`config.mk`:
```
export PLATFORM = asap7
export DESIGN_NAME = stopwatch_ctrl
export DESIGN_NICKNAME = d
export VERILOG_FILES = /design/src/rtl/stopwatch_ctrl.sv
export SDC_FILE = /design/constraint.sdc
export NUM_CORES = 1
export LEC_CHECK = 0
export BUFFER_PORTS_ARGS = -buffer_cell BUFx2_ASAP7_75t_R
export CAP_MARGIN = 20
export CORE_MARGIN = 1
export CORE_UTILIZATION = 50
export CORNER = BC
export DETAILED_ROUTE_END_ITERATION = 7
export PLACE_DENSITY = 0.82
export REMOVE_ABC_BUFFERS = 1
export SLEW_MARGIN = 10
export SYNTH_ARGS = -nofsm -noshare
export SYNTH_HDL_FRONTEND = slang
export SYNTH_SLANG_ARGS = --single-unit
```
`constraint.sdc`:
```
# times in ps, capacitances in fF
create_clock -name clk -period 220 [get_ports clk]
set_clock_uncertainty 10 [all_clocks]
set_input_delay 44 -clock clk [delete_from_list [all_inputs] [get_ports clk]]
set_output_delay 44 -clock clk [all_outputs]
set_load 5 [all_outputs]
```
`src/rtl/stopwatch_ctrl.sv`:
```
// ---------------------------------------------------------------------------
// stopwatch_ctrl
//   MM:SS stopwatch controller with run/pause, clear and a two-field manual
//   adjust mode. All outputs are registered and sent to a display multiplexer.
//
// Ports
//   clk                  system clock, rising edge
//   rst_n                asynchronous active-low reset
//   tick_1hz             one-cycle count enable
//   tick_blink           one-cycle blink enable
//   btn_go               start/pause pulse
//   btn_clr              clear pulse (highest priority)
//   btn_adj              adjust-select pulse
//   btn_inc              adjust-increment pulse
//   min_tens..sec_ones   BCD digits
//   blank[3:0]           per-digit blanking, bit3=min_tens .. bit0=sec_ones
//   mode[1:0]            0=IDLE 1=RUN 2=PAUSE 3=ADJ_MIN/ADJ_SEC
//   wrap                 one-cycle pulse on rollover from max to 00:00
// ---------------------------------------------------------------------------
module stopwatch_ctrl #(
  parameter int MAX_MIN_TENS = 5,
  parameter int MAX_SEC_TENS = 5
) (
  input  logic       clk,
  input  logic       rst_n,
  input  logic       tick_1hz,
  input  logic       tick_blink,
  input  logic       btn_go,
  input  logic       btn_clr,
  input  logic       btn_adj,
  input  logic       btn_inc,
  output logic [3:0] min_tens,
  output logic [3:0] min_ones,
  output logic [3:0] sec_tens,
  output logic [3:0] sec_ones,
  output logic [3:0] blank,
  output logic [1:0] mode,
  output logic       wrap
);

  localparam logic [3:0] MIN_TENS_MAX = 4'(MAX_MIN_TENS);
  localparam logic [3:0] SEC_TENS_MAX = 4'(MAX_SEC_TENS);

  typedef enum logic [2:0] {
    IDLE    = 3'd0,
    RUN     = 3'd1,
    PAUSE   = 3'd2,
    ADJ_MIN = 3'd3,
    ADJ_SEC = 3'd4
  } state_t;

  state_t     state_q, state_d;
  logic [3:0] min_tens_q, min_tens_d;
  logic [3:0] min_ones_q, min_ones_d;
  logic [3:0] sec_tens_q, sec_tens_d;
  logic [3:0] sec_ones_q, sec_ones_d;
  logic [3:0] blank_q, blank_d;
  logic [1:0] mode_q, mode_d;
  logic       wrap_q, wrap_d;
  logic       blink_q, blink_d;

  // Each field is at its top value (x9 with tens at its maximum); incrementing
  // from there returns that field to 00.
  logic sec_at_max, min_at_max;
  assign sec_at_max = (sec_tens_q == SEC_TENS_MAX) && (sec_ones_q == 4'd9);
  assign min_at_max = (min_tens_q == MIN_TENS_MAX) && (min_ones_q == 4'd9);

  // Field-increment helpers, shared by counting and adjusting.
  logic [3:0] sec_tens_inc, sec_ones_inc, min_tens_inc, min_ones_inc;
  logic       sec_carry;

  always_comb begin
    sec_carry    = 1'b0;
    sec_ones_inc = sec_ones_q + 4'd1;
    sec_tens_inc = sec_tens_q;
    if (sec_ones_q == 4'd9) begin
      sec_ones_inc = 4'd0;
      if (sec_tens_q == SEC_TENS_MAX) begin
        sec_tens_inc = 4'd0;
        sec_carry    = 1'b1;
      end else begin
        sec_tens_inc = sec_tens_q + 4'd1;
      end
    end

    min_ones_inc = min_ones_q + 4'd1;
    min_tens_inc = min_tens_q;
    if (min_ones_q == 4'd9) begin
      min_ones_inc = 4'd0;
      min_tens_inc = (min_tens_q == MIN_TENS_MAX) ? 4'd0 : min_tens_q + 4'd1;
    end
  end

  // Next-state, next-digit and registered-output logic.
  always_comb begin
    state_d    = state_q;
    min_tens_d = min_tens_q;
    min_ones_d = min_ones_q;
    sec_tens_d = sec_tens_q;
    sec_ones_d = sec_ones_q;
    wrap_d     = 1'b0;
    blink_d    = blink_q ^ tick_blink;

    if (btn_clr) begin
      // Clear swallows every other input this cycle, including tick_blink.
      state_d    = IDLE;
      min_tens_d = 4'd0;
      min_ones_d = 4'd0;
      sec_tens_d = 4'd0;
      sec_ones_d = 4'd0;
      blink_d    = blink_q;
    end else begin
      case (state_q)
        IDLE: begin
          if (btn_go)       state_d = RUN;
          else if (btn_adj) state_d = ADJ_MIN;
        end
        RUN: begin
          // A tick coinciding with btn_go is still counted before pausing.
          if (tick_1hz) begin
            sec_tens_d = sec_tens_inc;
            sec_ones_d = sec_ones_inc;
            if (sec_carry) begin
              min_tens_d = min_tens_inc;
              min_ones_d = min_ones_inc;
            end
            wrap_d = sec_at_max && min_at_max;
          end
          if (btn_go) state_d = PAUSE;
        end
        PAUSE: begin
          if (btn_go)       state_d = RUN;
          else if (btn_adj) state_d = ADJ_MIN;
        end
        ADJ_MIN: begin
          if (btn_inc) begin
            min_tens_d = min_tens_inc;
            min_ones_d = min_ones_inc;
          end
          // btn_go has no action here but still suppresses a same-cycle btn_adj.
          if (btn_adj && !btn_go) state_d = ADJ_SEC;
        end
        ADJ_SEC: begin
          // Seconds wrap within their own field; no carry into minutes.
          if (btn_inc) begin
            sec_tens_d = sec_tens_inc;
            sec_ones_d = sec_ones_inc;
          end
          if (btn_adj && !btn_go) state_d = PAUSE;
        end
        default: state_d = IDLE;
      endcase
    end

    // Blinking always starts from the lit phase when a field is selected.
    if ((state_d == ADJ_MIN || state_d == ADJ_SEC) && state_d != state_q)
      blink_d = 1'b0;

    // blank and mode are derived from the next state so they change on the
    // same edge as the state register.
    blank_d = 4'b0000;
    mode_d  = 2'd0;
    case (state_d)
      RUN:     mode_d = 2'd1;
      PAUSE:   mode_d = 2'd2;
      ADJ_MIN: begin
        mode_d  = 2'd3;
        blank_d = {{2{blink_d}}, 2'b00};
      end
      ADJ_SEC: begin
        mode_d  = 2'd3;
        blank_d = {2'b00, {2{blink_d}}};
      end
      default: mode_d = 2'd0;
    endcase
  end

  always_ff @(posedge clk or negedge rst_n) begin
    if (!rst_n) begin
      state_q    <= IDLE;
      min_tens_q <= 4'd0;
      min_ones_q <= 4'd0;
      sec_tens_q <= 4'd0;
      sec_ones_q <= 4'd0;
      blank_q    <= 4'b0000;
      mode_q     <= 2'd0;
      wrap_q     <= 1'b0;
      blink_q    <= 1'b0;
    end else begin
      state_q    <= state_d;
      min_tens_q <= min_tens_d;
      min_ones_q <= min_ones_d;
      sec_tens_q <= sec_tens_d;
      sec_ones_q <= sec_ones_d;
      blank_q    <= blank_d;
      mode_q     <= mode_d;
      wrap_q     <= wrap_d;
      blink_q    <= blink_d;
    end
  end

  assign min_tens = min_tens_q;
  assign min_ones = min_ones_q;
  assign sec_tens = sec_tens_q;
  assign sec_ones = sec_ones_q;
  assign blank    = blank_q;
  assign mode     = mode_q;
  assign wrap     = wrap_q;

endmodule

```
# [Yosys cells after proc, flatten, opt, wreduce, memory -nomap -nowiden]
# Index checks and enable logic that the tools add are counted.
[classes] n_addsub=4 eq_ne=17 muxes=40 bitwise_logic=1 n_reduce_logical=14
[op_table] op="two-way mux 4 bit" n=20
[op_table] op="case mux 4 bit (2 select lines)" n=5
[op_table] op="two-way mux 3 bit" n=6
[op_table] op="adder 4 x 1 -> 4 bit (second input constant)" n=4
[op_table] op="equality test 3 x 2 -> 1 bit (second input constant)" n=4
[op_table] op="inequality test 3 bit (second input constant)" n=4
[op_table] op="case mux 3 bit (4 select lines)" n=1
[op_table] op="equality test 4 x 3 -> 1 bit (second input constant)" n=2
[op_table] op="equality test 4 bit (second input constant)" n=2
[op_table] op="two-way mux 1 bit" n=7
[op_table] op="equality test 3 x 1 -> 1 bit (second input constant)" n=2
[op_table] op="equality test 3 bit (second input constant)" n=2
[op_table] op="case mux 2 bit (3 select lines)" n=1
[op_table] op="nonzero test 3 bit" n=2
[op_table] op="logical AND 1 bit" n=5
[op_table] op="AND reduction 4 bit" n=1
[op_table] op="OR reduction 2 bit" n=2
[op_table] op="logical NOT 3 bit" n=1
[op_table] op="inequality test 3 bit" n=1
[op_table] op="AND reduction 3 bit" n=1
[op_table] op="logical NOT 1 bit" n=1
[op_table] op="logical OR 1 bit" n=1
[op_table] op="XOR 1 bit" n=1
[totals] regBits=27 in_bits=8

# [Depth between registers and ports, before layout]
# Gate-level depths: netlist of run 1.
[logic_depth] ltp_word=10 ltp_mapped=7

# [Least setup slack after synthesis of run 1]
# No wires, ideal clock.
[synth_timing] path_kind="flip-flop to flip-flop" startpoint="register sec_ones_q[0], in the netlist sec_ones[0]" endpoint="register sec_tens_q[2], in the netlist sec_tens[2]" setup_ps=14.9 arrival_time_ps=177.5 t_required_ps=195.1 path_slack_ps=17.6 path_stages_with_launch=7 n_path_buf=1 synth_period_minus_slack_ps=202.4 cell_sequence="DFFASRHQNx1 > INVx5 > AND4x2 > OA211x2 > BUFx6f > AO21x1 > AND4x2"
[synth_via] elab_chain_len=5 word_cells_on_any_way=6 cone_classes="1 x eq/ne; 5 x mux"
[synth_rtl] item="from (decl)" line_no="56" source="logic [3:0] sec_ones_q, sec_ones_d;"
[synth_rtl] item="from (signal assigned)" line_no="194" source="sec_ones_q <= sec_ones_d;"
[synth_rtl] item="equality test 4 bit *" line_no="76" source="if (sec_ones_q == 4'd9) begin"
[synth_rtl] item="two-way mux 4 bit *" line_no="76"
[synth_rtl] item="two-way mux 4 bit (on tied branches)" line_no="145, 120"
[synth_rtl] item="case mux 4 bit (2 select lines) *" line_no="113" source="case (state_q)"
[synth_rtl] item="two-way mux 4 bit *" line_no="104" source="if (btn_clr) begin"
[synth_rtl] item="to (signal assigned)" line_no="193" source="sec_tens_q <= sec_tens_d;"
[synth_rtl] item="to (decl)" line_no="55" source="logic [3:0] sec_tens_q, sec_tens_d;"
# Every way passes the cells marked *; elsewhere a longest branch is shown, timed or not. The select of a mux whose other input is x is not followed.
# A chain may end at the register's enable or synchronous reset.

# [Final worst setup path of run 1]
[layout_timing] startpoint="register sec_ones_q[0], in the netlist sec_ones[0]" endpoint="register min_ones_q[3], in the netlist min_ones[3]"
[layout_via] elab_chain_len=4
[layout_rtl] item="equality test 4 bit" line_no="76"
[layout_rtl] item="two-way mux 1 bit" line_no="76"
[layout_rtl] item="inequality test 3 bit (no source line)"
[layout_rtl] item="AND reduction 4 bit (no source line)"
[layout_rtl] item="to (signal assigned)" line_no="192" source="min_ones_q <= min_ones_d;"
[layout_rtl] item="to (decl)" line_no="54" source="logic [3:0] min_ones_q, min_ones_d;"
# No other way between the ends.

==> run metrics, run 1 <==
status finished, final reports clean; die area 79.7 µm²; commonest cells in the netlist 25 x DFFASRHQNx1, 22 x INVx1, 12 x OR3x1; MaxCap Viol Count 0; vias in the first global route approximately 1600; crit end category register; Yosys cell types 33; diode count 0; Routed M2 length about 160 µm; fin crit share 0.922; post-CTS setup buffers 0; Reg2Reg Depth 5; worst slew pin tran around 82 ps; pre-CTS setup slack between 20 and 25 ps; Worst Slack Setup Final around 17 ps; HPWL Detailed between 300 and 400 µm; Worst R2R Setup Slack approximately 17 ps; Tmin final between 200 and 250 ps; area share of the largest cell type after synthesis 0.395; clock tree buffer depth 2; Clock Latency Late Sink approximately 36 ps; Die X just under 9 µm; worst hold-check path type input port to async pin; Core Area about 46 µm²; placer's final routability congestion estimate ~0.52; post-cts hold buffer count 0; GR peak layer M2; WL final approximately 420 µm; largest net degree at the start of global routing 26; area delta synth->final 18.8%; final setup vio count 0; Final #Nets 245; Slew Viols, Final 0; All-Layer GR Usage 0.0680; M4 usage 0.0199; initial cell density of the core 0.519; Sw Share 0.419; DR WL/cell ~1.5 µm; Sequential Power Share 0.419; leak pwr ~0.014 µW; ys flop type DFFASRHQNx1; DRT iter0 DRCs 38; final hold vios 0; most common cell in the netlist DFFASRHQNx1; vias per cell around 6.3; area occupied by multi-input gates around 12 µm²; num ports 31; Reg clk slew, reported paths just under 30 ps; crit path kind register to register; M3 usage 0.129; Routed Antenna Nets 0; CTS tree built; hold slack 4.66 ps; Int Power 218 µW; maximum vdd ir drop 2720 µV; critical path data required time between 200 and 250 ps; grt ovf 0; Gate power share 0.382; M3 Routed Length 201 µm; TritonRoute pass-1 iters 4; FMAX 4930 MHz; final setup TNS 0 ps; Synth Warn # 1; via count between 1500 and 2000; register bit total from synthesis 25; chip height between 8 and 9 µm; CP Max Fanout 10; largest area contributor in the netlist DFFASRHQNx1; Setup crit start kind register; share of cells above drive strength 1 0.347; clock share of power 0.199; Area contributors post-synth DFFASRHQNx1 39%, OR3x1 4.4%, INVx1 4.0%; first-pass GRT wire length 698 µm; CTS sink cnt 25; port bufs 30; Reg area around 9.5 µm²; crit path DAT between 200 and 250 ps; Pwr Density ~13000 nW/µm²; worst reg2reg startpoint sec_ones[0]; DRC 0; Avg Cell Area, Syn about 0.13 µm²; NetSw 157 µW; post-CTS sizing 0; Root Buffer BUFx2; RSZ-0062 raised after global routing no; M2 usage in global routing 0.158; register area share after synthesis 0.395; num rows 25; H-tree depth 1; ys async rst share 1.00; Fill cells around 260; Slew HR 0.743; Cell Area, Synth between 20 and 25 µm²; M4 Routed Length between 40 and 50 µm; Post-Synthesis Cells ~180; CTS Buf Count 3; r2r endpoint min_ones[3]
cell families (layout without fill, tap and decap cells):
logic type                Yosys count  after routing  share of synthesized area
other                               1             25                    0.00182
DFF                                25             25                      0.395
buffers and inverters              40             69                      0.103
AOI/OAI and AO/OA                  39             39                      0.186
xor gates and xnor gates            3              3                     0.0200
and+or+nand+nor                    75             75                      0.294
area by class of cell:
class	instances	share of cell area
Multi-Input combinational cell	117	0.422
Sequential cell	25	0.332
Timing Repair Buffer	37	0.0982
Tap cell	50	0.0511
Inverter	28	0.0481
Tie cell	25	0.0383
Clock buffer	4	0.0102
worst max path at each step:
stage,from,to,slack (ps)
2_1_floorplan,sec_ones[0],sec_tens[2],22
3_3_place_gp,sec_ones[0],min_ones[3],24
3_5_place_dp,sec_ones[0],sec_tens[2],22
4_1_cts,sec_ones[0],wrap,17
5_1_grt,sec_ones[0],min_ones[3],12
6_report,sec_ones[0],min_ones[3],17
metal layers:
metal	vias to the layer above	share of wire
M3	101	0.48
M6	0	0
M5	0	0.036
M2	963	0.38
M4	18	0.10
M1	709	-
M7	-	0
worst max-delay path, stage by stage, from the launching register on:
cell	delay, ps
DFFASRHQNx1	64
INVx5	12
AND4x2	31
AOI21x1	26
OR4x1	34
NAND3x1	12
layout by cell type (no fill, tap or decap), types with 2 or more instances in the layout:
| master | synthesis | routed |
|---|---|---|
| OR3x1 | 12 | 12 |
| OR2x2 | 5 | 5 |
| BUFx2 | 5 | 34 |
| AND5x1 | 2 | 2 |
| OA21x2 | 7 | 7 |
| OA211x2 | 6 | 6 |
| AND2x2 | 10 | 10 |
| AND4x2 | 2 | 2 |
| DFFASRHQNx1 | 25 | 25 |
| OR5x1 | 4 | 4 |
| AND4x1 | 7 | 7 |
| XNOR2x2 | 3 | 3 |
| NOR2x1 | 7 | 7 |
| AOI211x1 | 2 | 2 |
| INVx1 | 22 | 22 |
| NAND2x1 | 10 | 10 |
| OAI21x1 | 5 | 5 |
| TIEHIx1 | 1 | 25 |
| INVx2 | 4 | 4 |
| AO21x1 | 8 | 8 |
| BUFx3 | 4 | 7 |
| AND3x1 | 8 | 8 |
| OR4x1 | 7 | 7 |
| AOI21x1 | 7 | 7 |
power groups by stage:
stage / Sequential [µW] / Clock, µW / Combinational, µW
6_report: 157 / 74.4 / 143
4_1_cts: 157 / 76.5 / 144
3_5_place_dp: 160 / 0 / 143
2_1_floorplan: 160 / 0 / 107
3_3_place_gp: 160 / 0 / 143
5_1_grt: 158 / 80.9 / 150
sequential cells by signal, summed over array words and instances, names as in the netlist:
name / cells
mode: 2
sec_tens: 4
blink_q: 1
state_q: 3
wrap: 1
min_tens: 4
blank: 2
sec_ones: 4
min_ones: 4
through the flow:
stage / utilization / instances / total power (µW) / cell area, µm²
4_1_cts: 0.616 / 286 / 377 / 28.5
5_1_grt: 0.616 / 286 / 389 / 28.5
3_5_place_dp: 0.610 / 282 / 304 / 28.2
2_1_floorplan: - / 195 / 267 / 24.0
3_3_place_gp: 0.610 / 282 / 304 / 28.2
6_report: 0.616 / 286 / 374 / 28.5
Power figures use the tool's default switching activity.
==> run 2, diff against run 1 <==
--- a/config.mk
+++ b/config.mk
@@ -8,10 +8,10 @@
 export BUFFER_PORTS_ARGS = -buffer_cell BUFx2_ASAP7_75t_R
 export CAP_MARGIN = 20
 export CORE_MARGIN = 1
-export CORE_UTILIZATION = 50
+export CORE_UTILIZATION = 31
 export CORNER = BC
 export DETAILED_ROUTE_END_ITERATION = 7
-export PLACE_DENSITY = 0.82
+export PLACE_DENSITY = 0.6
 export REMOVE_ABC_BUFFERS = 1
 export SLEW_MARGIN = 10
 export SYNTH_ARGS = -nofsm -noshare
==> run 2 against run 1 <==
- first-iteration DRC count up 39%
- critical path type unchanged
- utilization fell by 23 points
- die area increased by 46%
- final cell count rose by 5.2%
- wire length grew 11%
- worst hold slack worse by 3.7 ps
- final area increased by 1.8%
- sequential share of layout area decreased by 0.58 points
- via count grew 2.5%
- critical endpoint unchanged
- total power is 2.5% higher
- sequential power hardly changed
- critical path depth unchanged
- largest cell class unchanged
==> run metrics, run 2 (same netlist as run 1, synthesis figures left out) <==
status finished, final reports clean (unchanged); maximum vdd ir drop 4370 µV (was 2720 µV); Reg2Reg Depth 5 (unchanged); MaxCap Viol Count 0 (unchanged); WL final 468 µm (was 421 µm); CTS sink cnt 25 (unchanged); via count 1835 (was 1791); Slew HR 0.740 (was 0.743); crit end category register (unchanged); Setup crit start kind register (unchanged); Root Buffer BUFx2 (unchanged); CP Max Fanout 10 (unchanged); Reg area 9.48 µm² (unchanged); Sw Share 0.435 (was 0.419); num rows 32 (was 25); post-cts hold buffer count 0 (unchanged); most frequent cells in the layout 33 x BUFx2, 25 x DFFASRHQNx1, 25 x TIEHIx1 (was 34 x BUFx2, 25 x DFFASRHQNx1, 25 x TIEHIx1); Routed Antenna Nets 0 (unchanged); M4 usage 0.0207 (was 0.0199); CTS tree built (unchanged); diode count 0 (unchanged); final setup TNS 0 ps (unchanged); Placed Cells 297 (was 282); first-pass GRT wire length 772 µm (was 698 µm); chip height 10.8 µm (was 8.93 µm); crit path kind register to register (unchanged); Clock Latency Late Sink 39 ps (was 36 ps); TritonRoute pass-1 iters 3 (was 4); Finished Layout Cells 301 (was 286); initial cell density of the core 0.318 (was 0.519); M2 usage in global routing 0.119 (was 0.158); worst slew pin tran 83.3 ps (was 82.2 ps); area delta synth->final 20.9% (was 18.8%); fin crit share 0.940 (was 0.922); DRC 0 (unchanged); HPWL Detailed 353 µm (was 324 µm); Tmin final 207 ps (was 203 ps); share of cells above drive strength 1 0.350 (was 0.347); commonest non-fill, non-tap cell in the layout BUFx2 (unchanged); H-tree depth 1 (unchanged); critical path data required time 235 ps (was 236 ps); worst hold-check path type input port to async pin (unchanged); RSZ-0062 raised after global routing no (unchanged); Reg clk slew, reported paths 36 ps (was 30 ps); worst reg2reg startpoint sec_ones[0] (unchanged); total power 384 µW (was 374 µW); DRT iter0 DRCs 53 (was 38); M3 usage 0.101 (was 0.129); Final #Nets 246 (was 245); hold slack 0.937 ps (was 4.66 ps); port bufs 30 (unchanged); final hold vios 0 (unchanged); All-Layer GR Usage 0.0513 (was 0.0680); final setup vio count 0 (unchanged); CTS Buf Count 3 (unchanged); vias in the first global route 1755 (was 1617); Sequential Power Share 0.402 (was 0.419); grt ovf 0 (unchanged); clock tree buffer depth 2 (unchanged); post-CTS setup buffers 0 (unchanged); Slew Viols, Final 0 (unchanged); vias per cell 6.10 (was 6.26); FMAX 4840 MHz (was 4930 MHz); area occupied by multi-input gates 12.0 µm² (unchanged); clock share of power 0.210 (was 0.199); Core Area 75.6 µm² (was 46.3 µm²); num ports 31 (unchanged); placer's final routability congestion estimate 0.540 (was 0.522); leak pwr 0.0142 µW (was 0.0141 µW); Worst R2R Setup Slack 13 ps (was 17 ps); crit path DAT 221 ps (was 219 ps); Gate power share 0.388 (was 0.382); Int Power 217 µW (was 218 µW); GR peak layer M2 (unchanged); Fill cells 422 (was 264); Pwr Density 13200 nW/µm² (was 13100 nW/µm²); die area 117 µm² (was 79.7 µm²); Die X 10.8 µm (was 8.93 µm); NetSw 167 µW (was 157 µW); post-CTS sizing 0 (unchanged); DR WL/cell 1.55 µm (was 1.47 µm); largest net degree at the start of global routing 26 (unchanged); r2r endpoint min_ones[3] (unchanged)
==> run 2: cell types whose count changed in the layout (fill, tap and decap cells not counted) <==
cell   before  now
INVx4       0    1
BUFx2      34   33
BUFx3       7    8
==> run 2: area by class of cell <==
| type | instances | share of cell area |
|---|---|---|
| multi-input combinational | 117 | 0.414 |
| tap | 64 | 0.0643 |
| clock buffer | 3 | 0.00753 |
| clock inverter | 1 | 0.00301 |
| sequential | 25 | 0.326 |
| inverter | 28 | 0.0472 |
| timing repair buffer | 38 | 0.0994 |
| tie | 25 | 0.0377 |
==> run 2: power groups by stage <==
| stage | Clock [µW] | Sequential [µW] | Combinational [µW] |
|---|---|---|---|
| finish | 80.7 | 154 | 149 |
| CTS | 81.5 | 155 | 150 |
| detailed placement | 0 | 158 | 149 |
| global route | 84.4 | 156 | 156 |
| global placement | 0 | 158 | 149 |
| floorplan | 0 | 160 | 107 |
==> run 2: worst max-delay path, stage by stage (launching register included) <==
cell	delay, ps
DFFASRHQNx1	65
INVx5	12
AND4x2	31
AOI21x1	26
OR4x1	34
NAND3x1	12
==> run 2: layer usage <==
metal  wire length (µm)  share of wire
M4                   46          0.098
M5                   10          0.021
M2                  183           0.39
M3                  228           0.49
M6                    0              0
M7                    0              0
==> run 2: per-stage QoR <==
step / setup WS [ps] / util / cell area, µm²
after floorplan: 22.1 / - / 24.0
after global placement: 23.3 / 0.380 / 28.7
after detailed placement: 21.6 / 0.380 / 28.7
after CTS: 13.3 / 0.384 / 29.0
after global routing: 6.63 / 0.384 / 29.0
final: 13.2 / 0.384 / 29.0
==> run 2: how the worst max path moves through the flow <==
stage                           start  slack, ps  depth (start not counted)           to
after global placement    sec_ones[0]         23                          5  min_ones[3]
after floorplan           sec_ones[0]         22                          5  sec_tens[2]
after detailed placement  sec_ones[0]         22                          5  min_ones[3]
after global routing      sec_ones[0]          7                          5  min_tens[3]
after CTS                 sec_ones[0]         13                          5  min_ones[3]
final                     sec_ones[0]         13                          5  min_ones[3]
==> run 3, diff against run 2 <==
==> constraint.sdc (replaced) <==
# times in ps, capacitances in fF
create_clock -name clk -period 194 [get_ports clk]
set_clock_uncertainty 10 [all_clocks]
set_input_delay 38.8 -clock clk [delete_from_list [all_inputs] [get_ports clk]]
set_output_delay 38.8 -clock clk [all_outputs]
set_load 5 [all_outputs]
==> run 3 against run 2 <==
- highest routed layer unchanged
- via count increased by 3.3%
- fmax grew 8.3%
- sequential share of layout area down 2.4 points
- register-to-register slack worse by 10 ps
- critical path type unchanged
==> run metrics, run 3 (same netlist as run 1, synthesis figures left out) <==
status finished, final reports clean (unchanged); HP Start tick_1hz; share of cells above drive strength 1 0.412 (was 0.350); DRC 0 (unchanged); largest net degree at the start of global routing 26 (unchanged); Crit. Startpoint sec_ones[0] (unchanged); All-Layer GR Usage 0.0490 (was 0.0513); Root Buffer BUFx2 (unchanged); RSZ-0062 raised after global routing yes (was no); leak pwr 0.0172 µW (was 0.0142 µW); final setup TNS 0 ps (unchanged); DR WL/cell 1.44 µm (was 1.55 µm); DRT iter0 DRCs 31 (was 53); num rows 32 (unchanged); M2 usage in global routing 0.116 (was 0.119); via count 1895 (was 1835); chip height 10.8 µm (unchanged); worst hold-check path type input port to register (was input port to async pin); M3 usage 0.0947 (was 0.101); worst reg2reg startpoint sec_ones[0] (unchanged); CP max stage delay 57 ps (was 65 ps); grt ovf 0 (unchanged); port bufs 30 (unchanged); H-tree depth 1 (unchanged); M4 usage 0.0160 (was 0.0207); Die X 10.8 µm (unchanged); fin crit share 0.984 (was 0.940); HPWL Detailed 368 µm (was 353 µm); commonest non-fill, non-tap cell in the layout BUFx2 (unchanged); placer's final routability congestion estimate 0.528 (was 0.540); WL final 468 µm (unchanged); initial cell density of the core 0.318 (unchanged); area delta synth->final 30.7% (was 20.9%); maximum vdd ir drop 4430 µV (was 4370 µV); CP max stage cell DFFASRHQNx1 (unchanged); most repeated library cell on the critical path AND4x2; CTS sink cnt 25 (unchanged); Pwr Density 15300 nW/µm² (was 13200 nW/µm²); final setup vio count 0 (unchanged); Slew Viols, Final 0 (unchanged); die area 117 µm² (unchanged); Core Area 75.6 µm² (unchanged); crit path kind register to register (unchanged); diode count 0 (unchanged); critical path data required time 210 ps (was 235 ps); worst slew pin tran 85.2 ps (was 83.3 ps); num ports 31 (unchanged); CP Max Fanout 6 (was 10); GR peak layer M2 (unchanged); CTS Buf Count 3 (unchanged); crit end category register (unchanged); crit path DAT 207 ps (was 221 ps); Reg clk slew, reported paths 31 ps (was 36 ps); TritonRoute pass-1 iters 3 (unchanged); Routed Antenna Nets 0 (unchanged); Worst Slack Setup Final 3.08 ps (was 13.2 ps); Setup crit start kind register (unchanged); Final #Nets 269 (was 246); vias per cell 5.85 (was 6.10); hold slack 7.53 ps (was 0.937 ps); ordered list of cells on the worst path INVx5 -> AND4x2 -> OA211x2 -> AO21x1 -> AND4x2 (was INVx5 -> AND4x2 -> AOI21x1 -> OR4x1 -> NAND3x1); pre-CTS setup slack 9.16 ps (was 21.6 ps); MaxCap Viol Count 0 (unchanged); Slew HR 0.734 (was 0.740); Clock Latency Late Sink 37 ps (was 39 ps); Fill cells 411 (was 422); most frequent cells in the layout 32 x BUFx2, 30 x BUFx3, 25 x DFFASRHQNx1, 25 x TIEHIx1, 22 x INVx1 (was 33 x BUFx2, 25 x DFFASRHQNx1, 25 x TIEHIx1); vias in the first global route 1671 (was 1755); final hold vios 0 (unchanged); CTS tree built (unchanged); FMAX 5240 MHz (was 4840 MHz); clock tree buffer depth 2 (unchanged); first-pass GRT wire length 733 µm (was 772 µm); Tmin final 191 ps (was 207 ps)
==> run 3: cell types whose count changed in the layout (fill, tap and decap cells not counted), sizes merged <==
cell,delta
INV,-1
BUF,+23
AOI21,+1
==> run 3: per-layer routing <==
layer  share of wire  routed length [µm]  up-vias
M7                 0                   0        -
M6                 0                   0        0
M5             0.024                  11        0
M4             0.092                  43       15
M3              0.47                 222       81
M2              0.41                 190     1040
M1                 -                   -      759
==> run 3: final timing paths <==
kind                                    end  slack (ps)  depth (start not counted)
worst max-delay path            sec_tens[2]           3                          5
worst min-delay path                   wrap           8                          2
worst max register to register  sec_tens[2]           3                          5
worst min register to register  min_tens[1]          43                          1
max in group asynchronous       min_ones[3]         143                          2
min in group asynchronous       sec_tens[1]          11                          2
==> run 3: critical path: cells and delay by family (launching register included) <==
kind                   cells  cell delay [ps]
and+or+nand+nor            2               58
DFF                        1               57
AOI/OAI and AO/OA          2               46
buffers and inverters      1                8
==> run 3: power by group <==
group | switching (µW) | internal (µW) | total (µW)
logic | 109 | 84.7 | 193
clock network | 59.5 | 56.3 | 116
registers | 18.6 | 151 | 170
total | 187 | 292 | 479
==> run 3: timing repair <==
item	CTS	global route
setup endpoints to repair	0	6
hold endpoints to repair	3	0
setup buffers	0	4
hold buffers	1	0
gates resized for setup	0	5
==> run 3: metrics by stage <==
step	std cells	total power (µW)	utilization	cell area [µm²]
5_1_grt	324	496	0.415	31.4
4_1_cts	319	476	0.407	30.8
3_5_place_dp	314	361	0.400	30.3
3_3_place_gp	314	362	0.400	30.3
6_report	324	479	0.415	31.4
2_1_floorplan	195	303	-	24.0
==> run 3: layout make-up <==
type                    instances  area [µm²]  share of cell area
well taps                      64        1.87              0.0595
repair buffers                 60        4.88               0.156
tie cells                      25        1.09              0.0349
clock buffers                   4       0.452              0.0144
inverters                      28        1.37              0.0437
flip-flops and latches         25        9.48               0.302
multi-input cells             118        12.2               0.390
